<file path="config.mk">
export PLATFORM = ihp-sg13g2
export DESIGN_NAME = sh_frame_ctrl
export DESIGN_NICKNAME = d
export VERILOG_FILES = /design/src/rtl/sh_ctrl_pkg.sv /design/src/rtl/sh_bit_watchdog.sv /design/src/rtl/sh_frame_ctrl.sv
export SDC_FILE = /design/constraint.sdc
export NUM_CORES = 1
export LEC_CHECK = 0
export BUFFER_PORTS_ARGS = -buffer_cell sg13g2_buf_2
export CAP_MARGIN = 10
export CORE_MARGIN = 35
export CORE_UTILIZATION = 51
export CTS_CLUSTER_SIZE = 4
export DETAILED_ROUTE_END_ITERATION = 16
export GPL_ROUTABILITY_DRIVEN = 0
export GPL_TIMING_DRIVEN = 0
export PLACE_DENSITY_LB_ADDON = 0.08
export SYNTH_ARGS = -nofsm -noshare
export SYNTH_HDL_FRONTEND = slang
export SYNTH_SLANG_ARGS = --single-unit
</file>
<file path="constraint.sdc">
create_clock -name clk -period 1.24 [get_ports clk]
set_clock_uncertainty 0.05 [all_clocks]
set_input_delay 0.248 -clock clk [delete_from_list [all_inputs] [get_ports clk]]
set_output_delay 0.248 -clock clk [all_outputs]
set_load 0.02 [all_outputs]
</file>
<file path="src/rtl/sh_ctrl_pkg.sv">
// rtl/sh_ctrl_pkg.sv - shared types and constants for the SH_SYNC receive-frame controller
package sh_ctrl_pkg;

    typedef enum logic [1:0] {
        ST_IDLE = 2'd0,
        ST_HUNT = 2'd1,
        ST_HOLD = 2'd2
    } state_e;

    localparam int             FRAME_BITS     = 63;
    localparam logic [62:0]    SYNC_MASK      = 63'h7C00_001F_0000_01FF;
    localparam logic [62:0]    SYNC_VAL       = 63'h7C00_001F_0000_01FF;
    localparam int             BIT_PERIOD_CYC = 10000;
    localparam int             TIMEOUT_CYC    = 3 * BIT_PERIOD_CYC;

    function automatic logic sync_hit(input logic [FRAME_BITS-1:0] win);
        return (win & SYNC_MASK) == SYNC_VAL;
    endfunction

endpackage

</file>
<file path="src/rtl/sh_bit_watchdog.sv">
// rtl/sh_bit_watchdog.sv - bit-gap watchdog; expire pulses when LIMIT cycles pass without a kick
module sh_bit_watchdog
    import sh_ctrl_pkg::*;
#(
    parameter int LIMIT = TIMEOUT_CYC
) (
    input  logic clk,
    input  logic rst,
    input  logic arm,
    input  logic kick,
    output logic expire
);

    localparam int CW = $clog2(LIMIT + 1);

    logic [CW-1:0] cnt_q;
    logic [CW-1:0] cnt_d;

    // A kick in the expiry cycle suppresses the pulse and restarts the count.
    assign expire = arm && !kick && (cnt_q == CW'(LIMIT - 1));

    always_comb begin
        cnt_d = cnt_q;
        if (kick || !arm || expire) begin
            cnt_d = '0;
        end else begin
            cnt_d = cnt_q + 1'b1;
        end
    end

    always_ff @(posedge clk or negedge rst) begin
        if (!rst) begin
            cnt_q <= '0;
        end else begin
            cnt_q <= cnt_d;
        end
    end

endmodule

</file>
<file path="src/rtl/sh_frame_ctrl.sv">
// rtl/sh_frame_ctrl.sv - SH_SYNC receive-frame controller; watchdog built under SH_FRAME_CTRL_TIMEOUT_EN
module sh_frame_ctrl
    import sh_ctrl_pkg::*;
(
    input  logic                  clk,
    input  logic                  rst,
    input  logic                  RX,
    input  logic                  sh_en,
    input  logic                  bit_in,
    input  logic                  tx_rdy,
    output logic                  rx_en,
    output logic                  frame_vld,
    output logic [FRAME_BITS-1:0] frame_data,
    output logic                  ovf,
    output logic                  timeout,
    output logic [1:0]            state
);

    state_e                  state_q;
    logic [FRAME_BITS-1:0]   window_q;
    logic [5:0]              bits_seen_q;
    logic [FRAME_BITS-1:0]   frame_q;
    logic                    frame_vld_q;
    logic                    rx_en_q;
    logic                    ovf_q;
    logic                    timeout_q;

    logic [FRAME_BITS-1:0]   win_shift;
    logic [5:0]              bits_inc;
    logic                    match;
    logic                    wd_expire;

    assign win_shift = {window_q[FRAME_BITS-2:0], bit_in};
    assign bits_inc  = (bits_seen_q == 6'd63) ? 6'd63 : bits_seen_q + 6'd1;
    assign match     = (bits_inc == 6'd63) && sync_hit(win_shift);

`ifdef SH_FRAME_CTRL_TIMEOUT_EN
    logic wd_arm;

    assign wd_arm = (state_q == ST_HUNT) && (bits_seen_q != 6'd0);

    sh_bit_watchdog #(
        .LIMIT (TIMEOUT_CYC)
    ) u_watchdog (
        .clk    (clk),
        .rst    (rst),
        .arm    (wd_arm),
        .kick   (sh_en),
        .expire (wd_expire)
    );
`else
    assign wd_expire = 1'b0;
`endif

    always_ff @(posedge clk or negedge rst) begin
        if (!rst) begin
            state_q     <= ST_IDLE;
            window_q    <= '0;
            bits_seen_q <= '0;
            frame_q     <= '0;
            frame_vld_q <= 1'b0;
            rx_en_q     <= 1'b0;
            ovf_q       <= 1'b0;
            timeout_q   <= 1'b0;
        end else begin
            ovf_q     <= 1'b0;
            timeout_q <= 1'b0;
            case (state_q)
                ST_IDLE: begin
                    if (RX) begin
                        state_q     <= ST_HUNT;
                        rx_en_q     <= 1'b1;
                        window_q    <= '0;
                        bits_seen_q <= '0;
                    end
                end
                ST_HUNT: begin
                    if (!RX) begin
                        state_q     <= ST_IDLE;
                        rx_en_q     <= 1'b0;
                        window_q    <= '0;
                        bits_seen_q <= '0;
                    end else if (sh_en) begin
                        window_q    <= win_shift;
                        bits_seen_q <= bits_inc;
                        if (match) begin
                            frame_q     <= win_shift;
                            frame_vld_q <= 1'b1;
                            state_q     <= ST_HOLD;
                            rx_en_q     <= 1'b0;
                        end
                    end else if (wd_expire) begin
                        window_q    <= '0;
                        bits_seen_q <= '0;
                        timeout_q   <= 1'b1;
                    end
                end
                ST_HOLD: begin
                    // SH_SYNC is disabled here, so any strobe is an overrun.
                    if (sh_en) begin
                        ovf_q <= 1'b1;
                    end
                    if (tx_rdy) begin
                        frame_vld_q <= 1'b0;
                        window_q    <= '0;
                        bits_seen_q <= '0;
                        state_q     <= RX ? ST_HUNT : ST_IDLE;
                        rx_en_q     <= RX;
                    end
                end
                default: begin
                    state_q     <= ST_IDLE;
                    rx_en_q     <= 1'b0;
                    frame_vld_q <= 1'b0;
                end
            endcase
        end
    end

    assign rx_en      = rx_en_q;
    assign frame_vld  = frame_vld_q;
    assign frame_data = frame_q;
    assign ovf        = ovf_q;
    assign timeout    = timeout_q;
    assign state      = state_q;

endmodule
</file>
==> results of run 1 <==
==> worst max-delay path: stages, from the launching register on <==
cell and delay, ns:
dfrbpq_2 0.20, nand4_1 0.17, nor4_2 0.19, buf_1 0.12
nand3_1 0.11, buf_4 0.12, buf_16 0.09, buf_8 0.08
buf_16 0.08, mux2_1 0.13
==> area by class of cell <==
cell class,instances,area (um2)
Inverter,3,16.3
Multi-Input combinational cell,236,2940
Tie cell,1,7.26
Clock inverter,7,38.1
Buffer,22,526
Fill cell,748,5060
Sequential cell,135,6630
Timing Repair Buffer,157,2090
Clock buffer,49,856
==> registers in the layout, indices dropped and copies added (netlist names) <==
| register | cells |
|---|---|
| window_q | 62 |
| frame_data | 63 |
| ovf | 1 |
| state | 2 |
| bits_seen_q | 6 |
| frame_vld | 1 |
==> what timing repair did <==
item | 4_1_cts | 5_1_grt
endpoints found under the hold margin | 3 | 0
gates resized for setup | 100 | 65
setup endpoints to repair | 131 | 124
pin swaps | 9 | 6
setup buffers | 22 | 20
hold buffers | 3 | 0
==> final timing paths <==
| kind | from | endpoint | slack, ns |
|---|---|---|---|
| hold / removal | RX | state[0] | 0.02 |
| min in group asynchronous | rst | window_q[59] | 0.23 |
| setup reg to reg | bits_seen_q[4] | frame_data[53] | -0.21 |
| setup / recovery | bits_seen_q[4] | frame_data[53] | -0.21 |
| max in group asynchronous | rst | frame_data[57] | 0.34 |
| hold reg to reg | frame_data[36] | frame_data[36] | 0.23 |
==> power groups by stage <==
| stage | clock (mW) | combinational [mW] | sequential (mW) |
|---|---|---|---|
| global placement | 0 | 0.148 | 5.97 |
| floorplan | 0 | 0.0612 | 5.96 |
| CTS | 3.17 | 0.316 | 5.89 |
| detailed placement | 0 | 0.184 | 5.96 |
| finish | 3.14 | 0.400 | 5.89 |
| global route | 3.38 | 0.424 | 5.89 |
==> placed cells by master, fill, tap and decap left out, drive strengths merged, types with 4 or more instances in the layout <==
cell type  Yosys  layout
a21o          66      66
a21oi          9       9
buf           25     225
dfrbpq       135     135
inv            3      10
mux2          44      44
nand2          4       4
nand2b        24      24
nand3          4       4
nand4          7       7
nor2b         63      63
==> cells by family after synthesis <==
logic type	after synthesis
flops	135
buf+inv	28
compound gates	80
mux	44
simple gates	112
other cells	1
==> routing by layer <==
| metal | global-route usage | routed length, um | up-vias |
|---|---|---|---|
| Metal2 | 0.144 | 10300 | 1649 |
| Metal1 | - | - | 1902 |
| Metal3 | 0.0887 | 8030 | 59 |
| Metal4 | 0 | 458 | 2 |
| Metal5 | 0 | 3 | - |
==> stage by stage <==
step	power (mW)	hold WS (ns)	setup slack, ns
floorplan	6.02	0.229	0.0177
global placement	6.12	0.222	-0.925
detailed placement	6.14	0.223	-0.667
CTS	9.38	0.00125	-0.134
global route	9.69	0.0114	-0.307
finish	9.43	0.0188	-0.211
==> impl_results.md, run 1 <==
- Clock Tree Root: buf_4
- WS Path Type: reg -> reg
- Die H: 208 um
- RSZ-0062 raised after global routing: true
- Placed cell count: about 520
- Max Root-Sink Buffers: 3
- Slew @ Worst Pin: 0.250 ns
- CTS sink cnt: 135
- N_diodes: 0
- Largest net degree at the start of global routing: 17
- Max Fanout on Critical Path: 8
- Compound-gate portion of the synthesized area: 0.101
- Setup violations, final: 73
- Crit path DAT: ~1.7 ns
- MaxCap Viol Count: 0
- Area growth, synth to finish: 35.6%
- #FFs+latches synth: between 100 and 150
- Clk pwr share: 0.333
- Via count: 3612
- Status: finished with violations
- Cell Pwr Density: 720 nW/um2
- Syn Inst Count: 400
- CTS tree: built
- Total GRT Usage: 0.0568
- Hold depth: 4
- Final setup TNS: -11.28 ns
- Setup slack after layout: -0.211 ns
- I/O Buffers: 73
- Post-synth top area cell: dfrbpq_1
- Syn Std Cell Area: 9660 um2
- Routed Antenna Nets: 0
- Cell variety after synth: 23
- Post-synth top area share: 0.685
- Worst EP required: 1.49 ns
- LEAKAGE: 437 nW
- Max-fanout violation count: 1
- CP startpoint kind: flop
- Die area: 43100 um2
- Synth top area cells: dfrbpq_1, a21o_1, mux2_1
- Final Cell Area: 13100 um2
- Hold Crit Class: in -> reg
- Nets@finish: 611
- Seq/Total Area, Yosys: 0.685
- Violated checks: fanout limit, setup timing
- Sw frac: 0.148
- Largest family of logic cells by synthesized area: simple AND/OR/NAND/NOR gates
- Starting DRT DRC Count: 142
- Sequential power share: 0.625
- YS warnings: 1
- Final core occ: 0.721
- DRC Markers: 0
- Well Taps: 0
- Wire per inst: 30.7 um
- Placed wire-length estimate: 12800 um
- Worst setup EP type: flop
- First-pass GRT wire length: 27800 um
- Layout Cells excl Fill: 610
- Cell with the most instances after synthesis: dfrbpq_1
- Fin crit share: 1.17
- Worst R2R Path Depth: 9
- Routed WL: around 19000 um
- Slew Viols, Final: 0
- DP Area: around 11000 um2
- DRT Pass-1 Iters: 4
- Minimum clock period: 1.45 ns
- Simple-gate share of the synthesized area: 0.107
- Synth Flop Type: dfrbpq_1
- Initial core utilization: 0.532
- Vias in the first global route: 3879
- Internal Power: 8.04 mW
- Rel. slew slack: 0.900
- Combinational power share: 0.042
- Vias per cell: 5.92
- IO Count: 75
- Antenna violations before repair: 0
- H-tree depth: 5
- Die Wd: 208 um
- Synth Net Count: 406
- Total core area: about 18000 um2
- Highest clock rate: just under 0.7 GHz
- Mux contribution to synthesized area: 0.0826
- Worst-path clk slew: 0.04 ns
- Xor/xnor cell area share of the yosys netlist: 0
- Cts bufs inserted: 49
- Max VDD drop: between 6000 and 7000 uV
- Post-synth top cells: dfrbpq_1, a21o_1, nor2b_1, mux2_1, nand2b_1
- Grt total ovfl: 0
- Worst-Skew Late Latency: 0.43 ns
- Final Hold Vio Count: 0
- Sw Pwr: 1.39 mW
- Syn_area_per_cell: around 24 um2
- Share of post-route cells with drive strength above 1: 0.359
- Std-Cell Rows: 35
Power figures use the tool's default switching activity.
==> inputs of run 2 (changes only) <==
- SETUP_SLACK_MARGIN: default -> 0.2
==> run 2 against run 1 <==
Compared with the run above:
- the run still ends with fanout limit, setup timing unresolved
- non-clock buffer count up 56
- hold slack better by 0.045 ns
- combinational power up 41%
- total power up 2.9%
- die area unchanged
- critical endpoint is now state[0]
- worst setup slack worse by 0.090 ns
- largest power group unchanged
- critical path type unchanged
- global-route usage up 0.46 points
- wire length up 24%
- sequential power about the same
- clock-buffer cell count up 1
==> impl_results.md, run 2 (same netlist as run 1, synthesis figures left out) <==
- RSZ-0062 raised after global routing: true
- CTS sink cnt: 135
- Fin crit share: 1.24
- Worst-Skew Late Latency: 0.43 ns
- Vias per cell: 6.15
- Max Fanout on Critical Path: 5
- Total GRT Usage: 0.0614
- Max Root-Sink Buffers: 3
- CTS tree: built
- Vias in the first global route: 4119
- Antenna violations before repair: 0
- MaxCap Viol Count: 0
- Highest clock rate: 0.649 GHz
- DRC Markers: 0
- Slowest cell on crit path: dfrbpq_2
- Wire per inst: 34.8 um
- Initial core utilization: 0.532
- N_diodes: 0
- Slew @ Worst Pin: between 0.2 and 0.3 ns
- Placed wire-length estimate: 12600 um
- Most frequent cells in the layout: buf_8, buf_1, dfrbpq_2
- Via count: 4105
- Max VDD drop: around 16000 uV
- H-tree depth: 5
- Minimum clock period: around 1.5 ns
- Clock Tree Root: buf_4
- Cts bufs inserted: 49
- Setup slack after layout: -0.302 ns
- I/O Buffers: 73
- Violated checks: fanout limit, setup timing
- Final Hold Vio Count: 0
- Final Total Pwr: 9.71 mW
- Share of post-route cells with drive strength above 1: 0.481
- Nets@finish: 667
- Worst stage delay on the critical path: about 0.21 ns
- LEAKAGE: 382 nW
- Worst EP required: 1.50 ns
- Well Taps: 0
- Worst setup EP type: flop
- Std-Cell Rows: 35
- CP startpoint kind: flop
- Hold Crit Class: in -> reg
- Area growth, synth to finish: 59.4%
- Fin Hold WS: approximately 0.064 ns
- Crit path DAT: 1.81 ns
- Routed WL: 23200 um
- WS Path Type: reg -> reg
- Crit-path cells: buf_8, nand2b_2, buf_1, buf_1, buf_1, buf_1, buf_1, buf_1, buf_1, buf_1, buf_1, buf_1, buf_1, buf_2, nor2_2, a21o_1
- Die area: 43100 um2
- Crit path top cell by count: buf_1
- Starting DRT DRC Count: 198
- DRT Pass-1 Iters: 4
- Routed Antenna Nets: 0
- Slew Viols, Final: 0
- Max-fanout violation count: 1
- Setup violations, final: 134
- Largest register FFs: 63
- Fill cells: 489
- First-pass GRT wire length: roughly 30000 um
- Grt total ovfl: 0
- Total core area: ~18000 um2
- Largest net degree at the start of global routing: 17
- Most common cell after layout, fill and taps aside: buf_8
- Worst-path clk slew: about 0.04 ns
- Die Wd: 208 um
- Cell Pwr Density: 630 nW/um2
- Status: finished with violations
- IO Count: 75
- Die H: 208 um
- Rel. slew slack: 0.895
## run 2: cell types whose count changed in the layout (fill, tap and decap cells not counted), sizes merged
cell and delta:
buf +57
## run 2: layout make-up
cell class | count | area [um2] | share of cell area
buffer | 25 | 755 | 0.0490
clock buffer | 50 | 864 | 0.0561
clock inverter | 7 | 38.1 | 0.00247
inverter | 3 | 16.3 | 0.00106
multi-input combinational | 236 | 3020 | 0.196
sequential | 135 | 6740 | 0.438
tie | 1 | 7.26 | 0.000471
timing repair buffer | 210 | 3960 | 0.257
## run 2: path summary, 6_finish.rpt
kind,from,end,slack [ns],cells past startpoint
max,state[0],state[0],-0.30,16
min,RX,state[0],0.06,4
max reg2reg,state[0],state[0],-0.30,16
min reg2reg,frame_data[60],frame_data[60],0.26,1
max in group asynchronous,rst,frame_data[22],0.34,4
min in group asynchronous,rst,ovf,0.20,2
## run 2: routing by layer
layer	GRT usage	vias up	wire [um]
Metal5	0	-	6
Metal4	0.000918	2	710
Metal3	0.0945	101	9330
Metal2	0.157	1986	13200
Metal1	-	2016	-
## run 2: through the flow
stage / util / std cells / cell area (um2) / setup slack, ns / TNS (ns)
after global placement: 0.578 / 473 / 10500 / -0.929 / -131.45
final: 0.848 / 667 / 15400 / -0.302 / -22.38
after detailed placement: 0.595 / 517 / 10800 / -0.735 / -50.07
after CTS: 0.760 / 619 / 13800 / -0.176 / -9.79
after floorplan: - / 400 / 9830 / 0.0619 / 0
after global routing: 0.848 / 667 / 15400 / -0.362 / -29.94
## run 2: report_power, final
part / switching [mW] / total [mW] / internal [mW]
Combinational: 0.224 / 0.565 / 0.341
Sequential: 0.00471 / 5.90 / 5.90
Clock: 1.30 / 3.24 / 1.94
Total: 1.53 / 9.71 / 8.18
## run 2: what timing repair did
action,in CTS,in global routing
pin swaps,7,5
setup buffers,42,48
resized for setup,180,173
endpoints found under the setup margin,148,202
hold endpoints to repair,3,0
hold buffers,3,0
## run 2: worst max-delay path, delay by kind of cell (launching register included)
| kind | cells | cell delay, ns |
|---|---|---|
| flip-flops | 1 | 0.21 |
| AO/OA/AOI/OAI | 1 | 0.11 |
| AND/OR/NAND/NOR | 2 | 0.11 |
| buffers and inverters | 13 | 0.93 |
==> inputs of run 3 (changes only) <==
- CORE_ASPECT_RATIO: default -> 2
==> run 3 against run 2 <==
Compared with the run above:
- the flow still finishes with violations (fanout limit, setup timing)
- die area grew 2.7%
- maximum frequency is 9.4% higher
- sequential power hardly changed
- clock-buffer cell count shrank 1
- final cell count decreased by 7.5%
- global-route usage down 0.46 points
- clock power increased by 67%
- sequential share of layout area grew 2.2 points
- worst setup slack gained 0.13 ns
- critical path type unchanged
==> impl_results.md, run 3 (same netlist as run 1, synthesis figures left out) <==
- Combinational power share: 0.045
- Setup violations, final: 127
- Rel. slew slack: 0.896
- Crit path DAT: around 1.6 ns
- Clk pwr share: 0.456
- I/O Buffers: 73
- Grt total ovfl: 0
- Metal4 wire len: 303 um
- Worst EP required: between 1 and 1.5 ns
- Worst slack, placed: -0.749 ns
- Worst R2R Path Depth: 10
- IO Count: 75
- Final Hold Vio Count: 0
- Slew @ Worst Pin: ~0.26 ns
- Max-fanout violation count: 1
- Cts bufs inserted: 49
- Crit path top cell by count: buf_8
- Die H: 265 um
- Fill cells: 601
- Internal Power: ~10 mW
- RR Endpoint: frame_data[5]
- Highest clock rate: just over 0.7 GHz
- Share of post-route cells with drive strength above 1: 0.405
- First-pass GRT wire length: 28100 um
- Std-Cell Rows: 50
- Length of routed wiring on Metal2: 11300 um
- LEAKAGE: between 400 and 500 nW
- Most common cell after layout, fill and taps aside: dfrbpq_1
- Crit path from: window_q[2]
- Fin crit share: 1.14
- Total core area: about 18000 um2
- Worst stage delay on the critical path: 0.20 ns
- Routed Antenna Nets: 0
- RSZ-0062 raised after global routing: true
- CTS tree: built
- Minimum clock period: approximately 1.4 ns
- Routed WL: 20100 um
- Final setup TNS: -11.96 ns
- Antenna violations before repair: 0
- Area growth, synth to finish: 49.1%
- Max Root-Sink Buffers: 3
- Clock Tree Root: buf_8
- Most frequent cells in the layout: dfrbpq_1, buf_2, a21o_1
- Reg2Reg Setup Slack: -0.17 ns
- Well Taps: 0
- Die Wd: 167 um
- Total GRT Usage: 0.0569
- Slowest cell on crit path: nor4_2
- DRT Pass-1 Iters: 4
- CP startpoint kind: flop
- Routed wl Metal3: 8490 um
- CP endpoint: frame_data[5]
- Sw Pwr: around 1.8 mW
- Sw frac: 0.151
- H-tree depth: 5
- Largest register FFs: between 60 and 70
- WS Path Type: reg -> reg
- CTS sink cnt: between 100 and 150
- R2r startpoint: window_q[2]
- Multi-input logic area: around 3000 um2
- DRC Markers: 0
- Fin Hold WS: 0.0367 ns
- Max Fanout on Critical Path: 8
- Hold Crit Class: in -> reg
- Initial core utilization: 0.527
- Vias per cell: ~6.1
- Setup slack after layout: -0.169 ns
- Violated checks: fanout limit, setup timing
- Starting DRT DRC Count: approximately 140
- N_diodes: 0
- Placed wire-length estimate: 13000 um
- Nets@finish: ~620
- MaxCap Viol Count: 0
- Slew Viols, Final: 0
- Worst-Skew Late Latency: around 0.37 ns
- Status: finished with violations
- Worst-path clk slew: 0.02 ns
- Cell Pwr Density: 824 nW/um2
- Wire per inst: around 33 um
- Die area: 44300 um2
- Worst setup EP type: flop
- Max VDD drop: roughly 8500 uV
- Crit-path cells: nand4_1, nor4_2, nand3_1, buf_4, buf_8, buf_16, buf_2, buf_8, buf_8, nand2b_1
- Via count: 3735
- Largest net degree at the start of global routing: 17
- Reg area: 6630 um2
- Vias in the first global route: 3970
- Sequential power share: 0.498
==> run 3: cell count changes in the layout (fill, tap and decap cells not counted), sizes merged <==
| cell | delta |
|---|---|
| dlygate4sd3 | -2 |
| buf | -48 |
==> run 3: final cells by class <==
class                      count  area share
inverter                       3     0.00113
timing repair buffer         161       0.172
tie                            1    0.000504
clock inverter                 7     0.00265
buffer                        25      0.0510
clock buffer                  49       0.104
multi-input combinational    236       0.208
sequential                   135       0.460
==> run 3: how the worst min path moves through the flow <==
stage | start | to | depth (start not counted)
after global placement | frame_data[7] | frame_data[7] | 1
after detailed placement | frame_data[32] | frame_data[32] | 1
after global routing | sh_en | ovf | 3
final | bit_in | window_q[0] | 2
after CTS | sh_en | ovf | 3
after floorplan | bits_seen_q[1] | bits_seen_q[1] | 2
==> run 3: critical path, delay by kind of cell, from the launching register on <==
| family | cells | cell delay [ns] |
|---|---|---|
| AND/OR/NAND/NOR | 4 | 0.52 |
| buffers and inverters | 6 | 0.52 |
| flip-flops | 1 | 0.19 |
==> run 3: power by group through the flow <==
stage                     logic, mW  registers [mW]  clock network [mW]
final                         0.539            5.91                5.41
after CTS                     0.435            5.91                5.41
after global routing          0.565            5.91                5.65
after global placement        0.164            5.98                   0
after detailed placement      0.203            5.96                   0
after floorplan              0.0761            5.96                   0
==> run 3: timing repair <==
item	CTS	global route
setup endpoints to repair	135	153
hold endpoints to repair	1	0
gates cloned	0	0
pin swaps	8	5
hold buffers	1	0
gates resized for setup	128	74
setup buffers	28	15
==> run 3: through the flow <==
step,area [um2],instances,util,power [mW]
3_3_place_gp,10500,473,0.572,6.14
4_1_cts,13700,602,0.750,11.8
5_1_grt,14400,617,0.786,12.1
3_5_place_dp,10800,517,0.590,6.16
6_report,14400,617,0.786,11.9
2_1_floorplan,9830,400,-,6.04
==> run 3: metal layers <==
metal	global-route usage	vias to the layer above	part of all wire
Metal1	-	1919	-
Metal2	0.142	1761	0.56
Metal3	0.0899	53	0.42
Metal4	0.000704	2	0.015
Metal5	0	-	0.00025
